**config.mk**
```make
export PLATFORM = ihp-sg13g2
export DESIGN_NAME = load_store_unit
export DESIGN_NICKNAME = d
export VERILOG_FILES = /design/src/rtl/lsu_pkg.sv /design/src/rtl/load_extend.sv /design/src/rtl/load_store_unit.sv
export SDC_FILE = /design/constraint.sdc
export NUM_CORES = 1
export LEC_CHECK = 0
export BUFFER_PORTS_ARGS = -buffer_cell sg13g2_buf_2
export CORE_ASPECT_RATIO = 1.75
export CORE_MARGIN = 17
export CORE_UTILIZATION = 35
export DETAILED_ROUTE_END_ITERATION = 6
export SLEW_MARGIN = 20
export SYNTH_ARGS = -nofsm -noshare
export SYNTH_HDL_FRONTEND = slang
export SYNTH_SLANG_ARGS = --single-unit
```
**constraint.sdc**
```tcl
create_clock -name clk -period 1 [get_ports clk]
set_input_delay 0.05 -clock clk [delete_from_list [all_inputs] [get_ports clk]]
set_output_delay 0.05 -clock clk [all_outputs]
set_load 0.05 [all_outputs]
```
**src/rtl/lsu_pkg.sv**
```systemverilog
// ---------------------------------------------------------------------------
// lsu_pkg
// Shared definitions for the load/store unit: FSM state enum, LS operation
// codes, Length size codes, the default request timeout, and small helpers
// that decode a size code into lane enables and replicated store data.
// ---------------------------------------------------------------------------
package lsu_pkg;

  typedef enum logic [1:0] {
    S_IDLE = 2'b00,
    S_REQ  = 2'b01,
    S_DONE = 2'b10,
    S_ERR  = 2'b11
  } lsu_state_e;

  // LS operation codes (11 is unused and behaves like none)
  localparam logic [1:0] LS_NONE   = 2'b00;
  localparam logic [1:0] LS_LOAD   = 2'b01;
  localparam logic [1:0] LS_STORE  = 2'b10;
  localparam logic [1:0] LS_UNUSED = 2'b11;

  // Length size codes; bit 2 selects zero-extension on loads
  localparam logic [2:0] LEN_B  = 3'b000;
  localparam logic [2:0] LEN_H  = 3'b001;
  localparam logic [2:0] LEN_W  = 3'b010;
  localparam logic [2:0] LEN_BU = 3'b100;
  localparam logic [2:0] LEN_HU = 3'b101;

  localparam int TIMEOUT_DEFAULT = 16;

  function automatic logic len_legal(input logic [2:0] len);
    logic ok;
    case (len)
      LEN_B, LEN_H, LEN_W, LEN_BU, LEN_HU: ok = 1'b1;
      default:                             ok = 1'b0;
    endcase
    return ok;
  endfunction

  // Size is carried in the low two bits for every legal code.
  function automatic logic misaligned(input logic [2:0] len, input logic [1:0] a);
    logic bad;
    case (len[1:0])
      2'b01:   bad = a[0];
      2'b10:   bad = (a != 2'b00);
      default: bad = 1'b0;
    endcase
    return bad;
  endfunction

  function automatic logic [3:0] lane_be(input logic [2:0] len, input logic [1:0] a);
    logic [3:0] be;
    case (len[1:0])
      2'b00:   be = 4'b0001 << a;
      2'b01:   be = a[1] ? 4'b1100 : 4'b0011;
      default: be = 4'b1111;
    endcase
    return be;
  endfunction

  function automatic logic [31:0] lane_wdata(input logic [2:0] len, input logic [31:0] data);
    logic [31:0] wd;
    case (len[1:0])
      2'b00:   wd = {4{data[7:0]}};
      2'b01:   wd = {2{data[15:0]}};
      default: wd = data;
    endcase
    return wd;
  endfunction

endpackage

```
**src/rtl/load_extend.sv**
```systemverilog
// ---------------------------------------------------------------------------
// load_extend
// Picks the addressed byte/halfword out of a memory read word and extends it
// to 32 bits: sign-extended for LB/LH, zero-extended for LBU/LHU, passthrough
// for LW.
// Ports:
//   rdata   in  32  word returned by memory
//   length  in   3  Length code of the load
//   addr_lo in   2  low address bits selecting the lane
//   rd_val  out 32  extended value for the register file
// ---------------------------------------------------------------------------
module load_extend
  import lsu_pkg::*;
(
  input  logic [31:0] rdata,
  input  logic [2:0]  length,
  input  logic [1:0]  addr_lo,
  output logic [31:0] rd_val
);

  logic [7:0]  byte_sel;
  logic [15:0] half_sel;

  always_comb begin
    byte_sel = rdata[7:0];
    case (addr_lo)
      2'b00:   byte_sel = rdata[7:0];
      2'b01:   byte_sel = rdata[15:8];
      2'b10:   byte_sel = rdata[23:16];
      default: byte_sel = rdata[31:24];
    endcase
    half_sel = addr_lo[1] ? rdata[31:16] : rdata[15:0];

    case (length)
      LEN_B:   rd_val = {{24{byte_sel[7]}}, byte_sel};
      LEN_BU:  rd_val = {24'h000000, byte_sel};
      LEN_H:   rd_val = {{16{half_sel[15]}}, half_sel};
      LEN_HU:  rd_val = {16'h0000, half_sel};
      default: rd_val = rdata;
    endcase
  end

endmodule

```
**src/rtl/load_store_unit.sv**
```systemverilog
// ---------------------------------------------------------------------------
// load_store_unit
// Turns a load/store request from the ALU into a single word-aligned memory
// transaction, checks alignment/size, waits for mem_ack with a timeout, and
// returns extended load data to the register file.
// Ports:
//   clk, rst_n            clock, async active-low reset
//   LS, Length            operation (none/load/store) and access size
//   addr, rs2             effective address and store data
//   DONE_ALU, Next_INST   start strobe (IDLE only) and completion acknowledge
//   rd                    extended load data, held until the next load
//   DONE_LS, LS_ERR       completion and error flags (held until Next_INST)
//   mem_req, mem_we       memory request / write enable
//   mem_addr, mem_be      word address and byte enables
//   mem_wdata             lane-replicated store data
//   mem_rdata, mem_ack    read data and one-cycle completion pulse
// ---------------------------------------------------------------------------
module load_store_unit
  import lsu_pkg::*;
#(
  parameter int TIMEOUT = TIMEOUT_DEFAULT
) (
  input  logic        clk,
  input  logic        rst_n,
  input  logic [1:0]  LS,
  input  logic [2:0]  Length,
  input  logic [31:0] addr,
  input  logic [31:0] rs2,
  input  logic        DONE_ALU,
  input  logic        Next_INST,
  output logic [31:0] rd,
  output logic        DONE_LS,
  output logic        LS_ERR,
  output logic        mem_req,
  output logic        mem_we,
  output logic [31:0] mem_addr,
  output logic [3:0]  mem_be,
  output logic [31:0] mem_wdata,
  input  logic [31:0] mem_rdata,
  input  logic        mem_ack
);

  localparam int CW = $clog2(TIMEOUT + 1);
  localparam logic [CW-1:0] CNT_LAST = CW'(TIMEOUT - 1);

  lsu_state_e  state_q, state_d;
  logic        store_q, store_d;
  logic [2:0]  len_q, len_d;
  logic [1:0]  addr_lo_q, addr_lo_d;
  logic [31:0] mem_addr_q, mem_addr_d;
  logic [3:0]  mem_be_q, mem_be_d;
  logic [31:0] mem_wdata_q, mem_wdata_d;
  logic [CW-1:0] cnt_q, cnt_d;
  logic [31:0] rd_q, rd_d;
  logic [31:0] ext_val;
  logic        start_op;

  load_extend u_load_extend (
    .rdata   (mem_rdata),
    .length  (len_q),
    .addr_lo (addr_lo_q),
    .rd_val  (ext_val)
  );

  assign start_op = DONE_ALU && ((LS == LS_LOAD) || (LS == LS_STORE));

  always_comb begin
    state_d     = state_q;
    store_d     = store_q;
    len_d       = len_q;
    addr_lo_d   = addr_lo_q;
    mem_addr_d  = mem_addr_q;
    mem_be_d    = mem_be_q;
    mem_wdata_d = mem_wdata_q;
    cnt_d       = cnt_q;
    rd_d        = rd_q;

    case (state_q)
      S_IDLE: begin
        if (start_op) begin
          if (!len_legal(Length) || misaligned(Length, addr[1:0])) begin
            state_d = S_ERR;
          end else begin
            store_d     = (LS == LS_STORE);
            len_d       = Length;
            addr_lo_d   = addr[1:0];
            mem_addr_d  = {addr[31:2], 2'b00};
            mem_be_d    = lane_be(Length, addr[1:0]);
            mem_wdata_d = lane_wdata(Length, rs2);
            cnt_d       = '0;
            state_d     = S_REQ;
          end
        end
      end
      S_REQ: begin
        // ack is checked first so an ack on the final cycle still completes
        if (mem_ack) begin
          if (!store_q) rd_d = ext_val;
          state_d = S_DONE;
        end else if (cnt_q == CNT_LAST) begin
          state_d = S_ERR;
        end else begin
          cnt_d = cnt_q + 1'b1;
        end
      end
      S_DONE, S_ERR: begin
        if (Next_INST) state_d = S_IDLE;
      end
      default: state_d = S_IDLE;
    endcase
  end

  always_ff @(posedge clk or negedge rst_n) begin
    if (!rst_n) begin
      state_q     <= S_IDLE;
      store_q     <= 1'b0;
      len_q       <= '0;
      addr_lo_q   <= '0;
      mem_addr_q  <= '0;
      mem_be_q    <= '0;
      mem_wdata_q <= '0;
      cnt_q       <= '0;
      rd_q        <= '0;
    end else begin
      state_q     <= state_d;
      store_q     <= store_d;
      len_q       <= len_d;
      addr_lo_q   <= addr_lo_d;
      mem_addr_q  <= mem_addr_d;
      mem_be_q    <= mem_be_d;
      mem_wdata_q <= mem_wdata_d;
      cnt_q       <= cnt_d;
      rd_q        <= rd_d;
    end
  end

  assign rd        = rd_q;
  assign mem_req   = (state_q == S_REQ);
  assign mem_we    = (state_q == S_REQ) && store_q;
  assign mem_addr  = mem_addr_q;
  assign mem_be    = mem_be_q;
  assign mem_wdata = mem_wdata_q;
  assign DONE_LS   = (state_q == S_DONE) || (state_q == S_ERR);
  assign LS_ERR    = (state_q == S_ERR);

endmodule

```
* Word level (Yosys, flattened, before mapping)
Index checks and enable logic that the tools add are counted.
Storage, ports and cells: bits of input ports 106, output and inout port bits 104, register bits 111, logic and storage cells 78
Operators by class: equal/unequal tests 23, shifts and indexed selects 1, $add $sub $neg 1, bitwise operators 2, reduce and logical (&&, ||, !) cells 19, mux-type cells 23
Operators by type and width (number):
- 32-bit one-hot mux with 4 select lines | 1
- 32-bit one-hot mux with 2 select lines | 1
- 8-bit one-hot mux with 3 select lines | 1
- 5-bit 2-to-1 mux | 4
- 16-bit 2-to-1 mux | 1
- 3-bit equality test, second input constant | 4
- 2-bit equality test, second input constant | 5
- 2-bit 2-to-1 mux | 5
- 2-bit != test, second input constant | 5
- 5-bit one-hot mux with 2 select lines | 1
- 3-bit AND reduction | 3
- 2-bit by 1-bit equality test with 1-bit output, second input constant | 4
- 4-bit one-hot mux with 2 select lines | 1
- 3-bit by 1-bit equality test with 1-bit output, second input constant | 2
- 2-bit logical NOT | 3
- 3-bit logical NOT | 2
- 2-bit one-hot mux with 3 select lines | 1
- 5-bit by 1-bit adder with 5-bit output, second input constant | 1
- 5-bit by 4-bit equality test with 1-bit output, second input constant | 1
- 1-bit 2-to-1 mux | 5
- 5-bit AND reduction | 1
- 5-bit OR reduction | 1
- 4-bit 2-to-1 mux | 1
- 2-bit nonzero test | 2
- 9 further kinds | 13

* Logic depth before layout (Yosys ltp)
Gate-level depths: netlist (run 1).
depth after elaboration 10, mapped depth 9, gate-level depth less buffers 5

* By module
A second synthesis (run 1) with hierarchy kept.
Second synthesis, totals: cell total of the unflattened synthesis 485, area total of the unflattened synthesis 10386.7 µm²
By module, submodules not included:
- load_store_unit | cells an instance 345, instances 1, sequential area each 5437.8 µm², area each 8919.6 µm²
- load_extend | cells an instance 140, instances 1, sequential area each 0.0 µm², area each 1467.1 µm²

* Worst setup path after synthesis (run 1)
No wires, ideal clock.
path kind register -> register, from register state_q[1], to register rd_q[15], in the netlist rd[15], setup slack -0.243 ns, buffers on the path 3, cell stages (with the launch flop) 9, data arrival time 1.117 ns, required time 0.873 ns, setup time 0.127 ns, clock period less this slack 1.243 ns, cell sequence dfrbpq_1 -> buf_8 -> nand2b_2 -> inv_2 -> nand3b_1 -> buf_2 -> a221oi_1 -> buf_4 -> a22oi_1
On the way: word-level cells in the longest chain between the ends 2
RTL lines:
- start, declared | line load_store_unit.sv:46 | lsu_state_e state_q, state_d;
- start signal, assigned | line load_store_unit.sv:125 | state_q <= state_d;
- 2-bit by 1-bit equality test with 1-bit output
- via mem_req | line load_store_unit.sv:34 | output logic mem_req,
- 3-bit AND reduction (no line)
- end signal, assigned | line load_store_unit.sv:133 | rd_q <= rd_d;
- end, declared | line load_store_unit.sv:54 | logic [31:0] rd_q, rd_d;
The timed path passes the listed nets, and every way through them passes these cells. A chain may end at the register's enable or synchronous reset.

* Worst setup path in the final report (run 1)
from register addr_lo_q[1], to register rd_q[9], in the netlist rd[9]
On the way: word-level cells in the longest chain between the ends 3, elaborated cells between the ends (all ways) 6, those cells by class eq/ne (2); mux (3); reduce/logical (1)
RTL lines:
- start, declared | line load_store_unit.sv:49 | logic [1:0] addr_lo_q, addr_lo_d;
- start signal, assigned | line load_store_unit.sv:128 | addr_lo_q <= addr_lo_d;
- 2-bit equality test (tied with other cells) | line load_extend.sv:26 | case (addr_lo)
- 8-bit one-hot mux with 3 select lines | line load_extend.sv:26
- 32-bit one-hot mux with 4 select lines * | line load_extend.sv:34 | case (length)
Every way passes the cells marked *; elsewhere a longest branch is shown, timed or not.

==> results of run 1 <==
state kept, by name, summed over array words and instances (netlist names):
register,cells
mem_wdata,32
rd,32
mem_addr,30
cnt_q,5
mem_be,4
len_q,3
addr_lo_q,2
state_q,2
store_q,1
logic make-up (layout without fill, tap and decap cells):
family          Yosys count  in the layout  share of synthesized area (%)
simple gates             81             81                          7.567
other cells               1              2                        0.07207
compound gates          114            114                          11.75
mux                      97             97                          17.48
flops                   111            111                          54.00
xor+xnor                  1              1                         0.1441
buf+inv                  74            462                          8.991
final cells by class:
cell class	instances	area share, %
Clock buffer	31	5.688
Clock inverter	1	0.03639
Inverter	35	1.310
Multi-Input combinational cell	293	25.24
Sequential cell	111	36.41
Tie cell	2	0.09703
Timing Repair Buffer	395	31.22
what timing repair did:
item / in CTS / in global routing
setup buffers: 6 / 10
resized for setup: 7 / 36
pin swaps: 2 / 17
hold buffers: 68 / 1
endpoints found under the setup margin: 36 / 88
endpoints found under the hold margin: 68 / 1
power groups by stage:
| stage | sequential (mW) | clock (mW) | combinational, mW |
|---|---|---|---|
| global route | 9.92 | 4.07 | 9.39 |
| finish | 9.71 | 3.86 | 8.91 |
| global placement | 9.72 | 0 | 8.31 |
| floorplan | 12.6 | 0 | 2.81 |
| detailed placement | 9.74 | 0 | 8.44 |
| CTS | 9.72 | 3.93 | 8.66 |
worst max-delay path: cells and delay by family (launching register included):
family | cells | cell delay (ns)
compound gates | 2 | 0.24
buf+inv | 1 | 0.16
flops | 1 | 0.22
mux | 1 | 0.17
simple gates | 1 | 0.10
cell usage after synthesis:
library cell | number | share of area [%]
a21o_1 | 7 | 0.88
a21oi_1 | 32 | 2.9
a21oi_2 | 2 | 0.29
a221oi_1 | 9 | 1.3
a22oi_1 | 36 | 3.9
and2_1 | 7 | 0.63
and3_1 | 10 | 1.3
buf_1 | 11 | 0.79
buf_16 | 7 | 3.2
buf_2 | 8 | 0.72
buf_4 | 7 | 1.0
buf_8 | 6 | 1.4
dfrbpq_1 | 111 | 54
inv_1 | 34 | 1.8
inv_2 | 1 | 0.072
mux2_1 | 97 | 17
nand2_1 | 20 | 1.4
nand2b_1 | 4 | 0.36
nand2b_2 | 1 | 0.14
nand3_1 | 1 | 0.090
nand3b_1 | 2 | 0.25
nand4_1 | 1 | 0.11
nor2_1 | 5 | 0.36
nor2_2 | 2 | 0.22
nor2b_1 | 22 | 2.0
nor2b_2 | 1 | 0.13
nor3_1 | 2 | 0.18
nor4_1 | 1 | 0.11
nor4_2 | 1 | 0.22
o21ai_1 | 28 | 2.5
or2_1 | 1 | 0.090
tielo | 1 | 0.072
xor2_1 | 1 | 0.14
path summary, 6_finish.rpt:
| check | endpoint | cells after the start | from |
|---|---|---|---|
| setup / recovery | rd[9] | 5 | addr_lo_q[1] |
| hold reg to reg | cnt_q[4] | 2 | cnt_q[4] |
| setup reg to reg | rd[9] | 5 | addr_lo_q[1] |
| hold / removal | len_q[2] | 3 | Length[2] |
| max in group asynchronous | mem_wdata[14] | 5 | rst_n |
| min in group asynchronous | cnt_q[3] | 2 | rst_n |
stage by stage:
| step | power (mW) | util (%) |
|---|---|---|
| 4_1_cts | 22.30 | 51.98 |
| 5_1_grt | 23.39 | 53.44 |
| 6_report | 22.47 | 53.44 |
| 3_3_place_gp | 18.04 | 44.69 |
| 2_1_floorplan | 15.39 | - |
| 3_5_place_dp | 18.18 | 44.69 |
routing by layer:
layer	wire length [um]	share of wire (%)	vias to the layer above	global-route usage [%]
Metal1	-	-	2544	-
Metal2	14050	53	2315	20.87
Metal3	12030	45	82	13.29
Metal4	548	2.1	2	0.3262
Metal5	1	0.0038	-	0
==> flow_summary.yaml, run 1 <==
floorplan:
  rows: 58
  dieArea_um2: 41920
  fp.dieW_um: 162.2
  pin_count: 210
  initial_core_util_pct: 35.98
  nWellTaps: 0
  die_h_um: 258.4
  core_um2: 27990
global_route:
  grt_use_total_pct: 8.407
  grt_pass1_vias: 5185
  grt_max_degree: 17
  gr-total-overflow: 0
  grt_pass1_wl_um: 38500
  grt_antenna_before_repair: 0
final_layout:
  multi_input_area_um2: 3776
  drive_gt1_share_pct: 34.79
  final_common_cell: "buf_2"
  final_cell_mix: "220 x buf_2, 106 x dfrbpq_1, 97 x mux2_1"
  fin_cells: 868
  area_growth_pct: 48.53
  design_area_um2: 14960
  diodes: 0
  nets: 961
  ff_latch_area_um2: 5447
  n_fill_cell: 1456
run_status:
  violations: "max-fanout violations, negative setup slack"
  status: "finished with violations"
synth:
  synthCells: 479
  post_synth.cell_area_avg_um2: 21.03
  synthDistinctLibCells: 33
  syn_area_um2: 10070
  ys_seq_area_share_pct: 54.00
  synth-seq-cells: 111
  yosysWarnings: 1
power_and_ir_drop:
  p_clk_share_pct: 17.2
  powerDensity_nw_per_um2: 1502
  swShare_pct: 33.96
  irDropWorstVdd_mv: 13.92
  p_comb_share_pct: 39.6
  power.internal_mw: 14.84
  power.net_switching_mw: 7.633
  p_leak_nw: 967.3
  seqPwrFrac_pct: 43.2
sta:
  worst_clock_skew_ns: 0.005855
  setup_viol: 10
  final.setup.worst_slack_ns: -0.01397
  slew_headroom_pct: 91.01
  hold_viol_final: 0
  fin_crit_ns: 1.014
  fmax_mhz: 986.2
  drv_fanout: 1
  rsz0062_at_grt: "true"
  tightest_slew_ns: 0.2254
  slew_viol_final: 0
  min_period_over_period_pct: 101.4
  whs_ns: 0.02167
  tns_ns: -0.09585
placement:
  port_buffers: 207
  dp_cells: 752
  dp_worst_setup_slack_ns: -0.1263
  detailed_place_hpwl_um: 20570
  gp_routability_congestion: 0.5701
  place_area_um2: 12510
job:
  cap_violations: 0
worst_setup_path:
  arrival_ns: 1.19
  cpMaxStageDelayCell: "dfrbpq_2"
  r2r_slack_ns: -0.01
  worstPathRequired_ns: 1.17
  crit_path_max_incr_delay_ns: 0.22
  worstPathMaxFanout: 6
  worstSetupEndpointType: "flop"
  cp_cell_sequence: "mux2_1 > and2_2 > a221oi_1 > buf_2 > a22oi_1"
  timing.setup.critical_path_class: "reg -> reg"
  critPathLaunchType: "flop"
cts:
  cts_tree: "done"
  clk_latency_ns: 0.30
  clock-sinks: 111
  clockBufferDepth: 2
  root_buffer: "buf_8"
  h-tree-depth: 4
  cts_buffers: 17
  cts.clk_slew.worst_paths_ns: 0.03
routing:
  wirelength_um: 26630
  wl_per_cell_um: 30.68
  viasPerCell: 5.695
  dr.pass1.iters: 4
  vias: 4943
  drt_iter0_markers: 224
  drc: 0
  antenna_left: 0
worst_hold_path:
  hold_path_class: "in -> reg"
No activity file was read; power rests on OpenSTA's default activity.
==> run 2: changes to the inputs <==
--- a/config.mk
+++ b/config.mk
@@ -10,6 +10,7 @@
 export CORE_MARGIN = 17
 export CORE_UTILIZATION = 35
 export DETAILED_ROUTE_END_ITERATION = 6
+export HOLD_SLACK_MARGIN = 0.03
 export SLEW_MARGIN = 20
 export SYNTH_ARGS = -nofsm -noshare
 export SYNTH_HDL_FRONTEND = slang
==> run 2 against run 1 <==
  * The flow still finishes with violations (max-fanout violations, negative setup slack)
  * Sequential power barely moved
  * Register-to-register slack barely moved
  * Die area did not move
  * Non-clock buffer count rose by 12
  * Largest power group unchanged
==> flow_summary.yaml, run 2 (same netlist as run 1, synthesis figures left out) <==
floorplan:
  die_h_um: 258.4
  dieArea_um2: 41920
  fp.dieW_um: 162.2
  pin_count: 210
  core_um2: 27990
  initial_core_util_pct: 35.98
  nWellTaps: 0
  rows: 58
run_status:
  violations: "max-fanout violations, negative setup slack"
  status: "finished with violations"
sta:
  whs_ns: 0.03953
  tightest_slew_ns: 0.2244
  drv_fanout: 1
  fin_crit_ns: 1.012
  final.setup.worst_slack_ns: -0.01214
  rsz0062_at_grt: "true"
  setup_viol: 5
  hold_viol_final: 0
  fmax_mhz: 988.0
  slew_viol_final: 0
  slew_headroom_pct: 91.05
  min_period_over_period_pct: 101.2
  worst_clock_skew_ns: 0.01528
final_layout:
  fin_cells: 880
  utilization_pct: 54.05
  drive_gt1_share_pct: 33.98
  n_fill_cell: 1427
  final_cell_mix: "220 x buf_2, 106 x dfrbpq_1, 97 x mux2_1"
  area_growth_pct: 50.23
  final_common_cell: "buf_2"
  nets: 973
  diodes: 0
worst_setup_path:
  crit_path_start: "addr_lo_q[1]"
  timing.setup.critical_path_class: "reg -> reg"
  reg2reg_to: "rd[15]"
  critPathLaunchType: "flop"
  worstSetupEndpointType: "flop"
  r2r_slack_ns: -0.01
  worstPathMaxFanout: 6
  worstReg2RegStart: "addr_lo_q[1]"
  r2r_cells: 5
  arrival_ns: 1.18
  worstPathRequired_ns: 1.17
global_route:
  grt_max_degree: 17
  grt_use_total_pct: 8.543
  gr-total-overflow: 0
  grt_pass1_vias: 5253
  grt_pass1_wl_um: 39100
  grt_antenna_before_repair: 0
routing:
  dr_wl_metal3_um: 12040
  drc: 0
  wl_metal2_um: 13880
  wirelength_um: 26730
  drt_iter0_markers: 254
  vias: 4999
  wl_per_cell_um: 30.37
  dr.pass1.iters: 4
  viasPerCell: 5.681
  wl_metal4_um: 810
  antenna_left: 0
cts:
  cts_buffers: 17
  clock-sinks: 111
  cts.clk_slew.worst_paths_ns: 0.03
  h-tree-depth: 4
  cts_tree: "done"
  clk_latency_ns: 0.31
  clockBufferDepth: 2
  root_buffer: "buf_8"
worst_hold_path:
  hp-start: "rs2[31]"
  hold_path_class: "in -> reg"
  hold_depth: 4
  hold_end: "mem_wdata[31]"
placement:
  gp_routability_congestion: 0.5701
  port_buffers: 207
  detailed_place_hpwl_um: 20570
  dp_cells: 752
job:
  cap_violations: 0
power_and_ir_drop:
  p_leak_nw: 961.7
  irDropWorstVdd_mv: 13.95
  powerDensity_nw_per_um2: 1487
## run 2: worst max-delay path by stage
stage,end
final,rd[15]
after global placement,mem_addr[28]
after floorplan,rd[10]
after global routing,rd[15]
after detailed placement,mem_addr[29]
after CTS,rd[11]
## run 2: worst max-delay path, cell delays in order, from the launching register on
cell and delay (ns):
dfrbpq_2 0.22, mux2_1 0.17, and2_2 0.10, a221oi_1 0.18
buf_2 0.14, a22oi_1 0.07
## run 2: per-layer routing
layer	vias to the layer above	part of all wire [%]	track usage, %
Metal1	2572	-	-
Metal2	2321	52	21.44
Metal3	106	45	13.34
Metal4	0	3.0	0.3153
Metal5	-	0	0
## run 2: report_power, final
part | internal, mW | switching (mW) | total (mW)
clock | 2.56 | 1.30 | 3.86
sequential | 8.88 | 0.830 | 9.71
combinational | 3.43 | 5.51 | 8.93
total | 14.9 | 7.63 | 22.5
## run 2: cell type report
cell class	count	area [um^2]	share of cell area, %
tie	2	14.52	0.09593
sequential	111	5447	36.00
inverter	35	196.0	1.295
multi-input combinational	293	3776	24.95
clock buffer	31	851.0	5.624
timing repair buffer	407	4841	31.99
clock inverter	1	5.443	0.03598
## run 2: per-stage QoR
stage / worst slack [ns] / area, um^2 / power, mW / TNS [ns]
CTS: -0.01276 / 14850 / 22.34 / -0.03129
floorplan: -0.1226 / 10150 / 15.39 / -3.372
detailed placement: -0.1263 / 12510 / 18.18 / -6.553
global route: -0.05538 / 15130 / 23.43 / -0.9651
global placement: -0.1239 / 12510 / 18.04 / -7.560
finish: -0.01214 / 15130 / 22.50 / -0.02924
## run 2: timing repair
| item | CTS | global route |
|---|---|---|
| resized for setup | 7 | 27 |
| endpoints found under the setup margin | 36 | 65 |
| setup buffers | 6 | 5 |
| endpoints found under the hold margin | 88 | 0 |
| hold buffers | 86 | 0 |
| pin swaps | 2 | 14 |
==> run 3: changes to the inputs <==
--- a/config.mk
+++ b/config.mk
@@ -11,6 +11,7 @@
 export CORE_UTILIZATION = 35
 export DETAILED_ROUTE_END_ITERATION = 6
 export HOLD_SLACK_MARGIN = 0.03
+export PLACE_DENSITY = 0.64
 export SLEW_MARGIN = 20
 export SYNTH_ARGS = -nofsm -noshare
 export SYNTH_HDL_FRONTEND = slang
==> run 3 against run 2 <==
  * The run still ends with max-fanout violations, negative setup slack unresolved
  * Final cell count down 0.34%
  * Clock-buffer cell count unchanged
  * Combinational power hardly changed
  * Non-clock buffer count is 3 lower
  * Global-route usage up 0.19 points
  * Clock skew about the same
  * Clock power hardly changed
  * First-iteration DRC count is 2.4% higher
  * Register-to-register slack got worse by 0.03 ns
  * Critical path type unchanged
  * Largest cell class unchanged
==> flow_summary.yaml, run 3 (same netlist as run 1, synthesis figures left out) <==
power_and_ir_drop:
  irDropWorstVdd_mv: 16.59
  swShare_pct: 34.10
  p_total_mw: 22.55
  p_comb_share_pct: 39.6
  p_clk_share_pct: 17.2
  power.net_switching_mw: 7.691
  powerDensity_nw_per_um2: 1494
  power.internal_mw: 14.86
  seqPwrFrac_pct: 43.2
  p_leak_nw: 962.2
run_status:
  status: "finished with violations"
  violations: "max-fanout violations, negative setup slack"
worst_setup_path:
  worstPathRequired_ns: 1.17
  r2r_cells: 6
  timing.setup.critical_path_class: "reg -> reg"
  worstSetupEndpointType: "flop"
  arrival_ns: 1.21
  worstPathMaxFanout: 8
  worstReg2RegStart: "addr_lo_q[1]"
  reg2reg_to: "rd[1]"
  critPathLaunchType: "flop"
  r2r_slack_ns: -0.04
cts:
  cts_tree: "done"
  clk_latency_ns: 0.30
  root_buffer: "buf_8"
  cts.clk_slew.worst_paths_ns: 0.03
  cts_buffers: 17
  h-tree-depth: 4
  clock-sinks: 111
  clockBufferDepth: 2
final_layout:
  area_growth_pct: 49.85
  final_common_cell: "buf_2"
  utilization_pct: 53.92
  nets: 970
  drive_gt1_share_pct: 34.89
  diodes: 0
  final_cell_mix: "230 x buf_2, 107 x dfrbpq_1, 97 x mux2_1"
floorplan:
  pin_count: 210
  die_h_um: 258.4
  core_um2: 27990
  fp.dieW_um: 162.2
  initial_core_util_pct: 35.98
  nWellTaps: 0
  rows: 58
  dieArea_um2: 41920
sta:
  final.setup.worst_slack_ns: -0.04215
  whs_ns: 0.05227
  slew_headroom_pct: 90.64
  setup_viol: 21
  tns_ns: -0.3806
  tightest_slew_ns: 0.2346
  worst_clock_skew_ns: 0.01520
  slew_viol_final: 0
  fmax_mhz: 959.6
  drv_fanout: 1
  hold_viol_final: 0
  rsz0062_at_grt: "true"
  fin_crit_ns: 1.042
  min_period_over_period_pct: 104.2
placement:
  detailed_place_hpwl_um: 20870
  gp_routability_congestion: 0.5895
  dp_worst_setup_slack_ns: -0.1450
  port_buffers: 207
global_route:
  grt_pass1_wl_um: 40360
  grt_pass1_vias: 5382
  grt_max_degree: 17
  grt_antenna_before_repair: 0
  gr-total-overflow: 0
  grt_use_total_pct: 8.738
routing:
  viasPerCell: 5.719
  antenna_left: 0
  dr.pass1.iters: 4
  drc: 0
  drt_iter0_markers: 260
  wl_per_cell_um: 31.06
  vias: 5016
  wirelength_um: 27240
job:
  cap_violations: 0
worst_hold_path:
  hold_depth: 3
  hold_end: "rd[13]"
  hp-start: "mem_rdata[13]"
  hold_path_class: "in -> reg"
==> run 3: cell types whose count changed in the layout (fill, tap and decap cells not counted) <==
cell	previous run	this run
buf_4	12	9
buf_16	25	23
a21oi_2	11	12
nor3_1	2	1
buf_1	77	64
dfrbpq_2	5	4
nor3_2	0	1
dfrbpq_1	106	107
dlygate4sd3_1	86	90
a21oi_1	23	22
buf_8	18	19
buf_2	220	230
==> run 3: repair_timing <==
action                                  in CTS  in global routing
pin swaps                                    1                 20
endpoints found under the hold margin       89                  1
endpoints found under the setup margin      42                 65
resized for setup                           10                 26
setup buffers                                4                  6
hold buffers                                89                  1
==> run 3: worst max-delay path by stage <==
stage	from	slack, ns	endpoint	cells past startpoint
global placement	addr_lo_q[1]	-0.14	rd[8]	5
CTS	state_q[1]	-0.01	rd[8]	7
global route	addr_lo_q[1]	-0.06	rd[28]	6
floorplan	state_q[1]	-0.12	rd[10]	8
detailed placement	addr_lo_q[1]	-0.15	rd[9]	5
finish	addr_lo_q[1]	-0.04	rd[1]	6
==> run 3: layer usage <==
metal   global-route usage, %  routed length, um  up-vias
Metal5                      0                  0        -
Metal4                 0.4349               1069        0
Metal3                  13.78              12230      125
Metal2                  21.64              13930     2328
Metal1                      -                  -     2563
==> run 3: metrics by stage <==
step                std cells  instance area (um^2)
floorplan                 480                 10150
global placement          746                 12430
detailed placement        746                 12430
CTS                       870                 14810
global route              877                 15090
finish                    877                 15090
==> run 3: final cells by class <==
cell class                 count  area (um^2)
clock buffer                  31        851.0
clock inverter                 1        5.443
fill                        1440        12900
inverter                      35        196.0
multi-input combinational    293         3788
sequential                   111         5445
tie                            2        14.52
timing repair buffer         404         4792
==> run 3: power groups by stage <==
stage	Clock, mW	Combinational (mW)	Sequential [mW]
after CTS	3.96	8.73	9.75
after detailed placement	0	8.45	9.76
after global placement	0	8.31	9.75
after floorplan	0	2.81	12.6
final	3.88	8.93	9.74
after global routing	4.15	9.42	9.93
==> run 3: critical path: stages (launching register included) <==
cell and delay, ns:
dfrbpq_2 0.22, buf_2 0.11, buf_8 0.09, mux2_1 0.15, and3_1 0.09, a221oi_1 0.15, o21ai_1 0.11
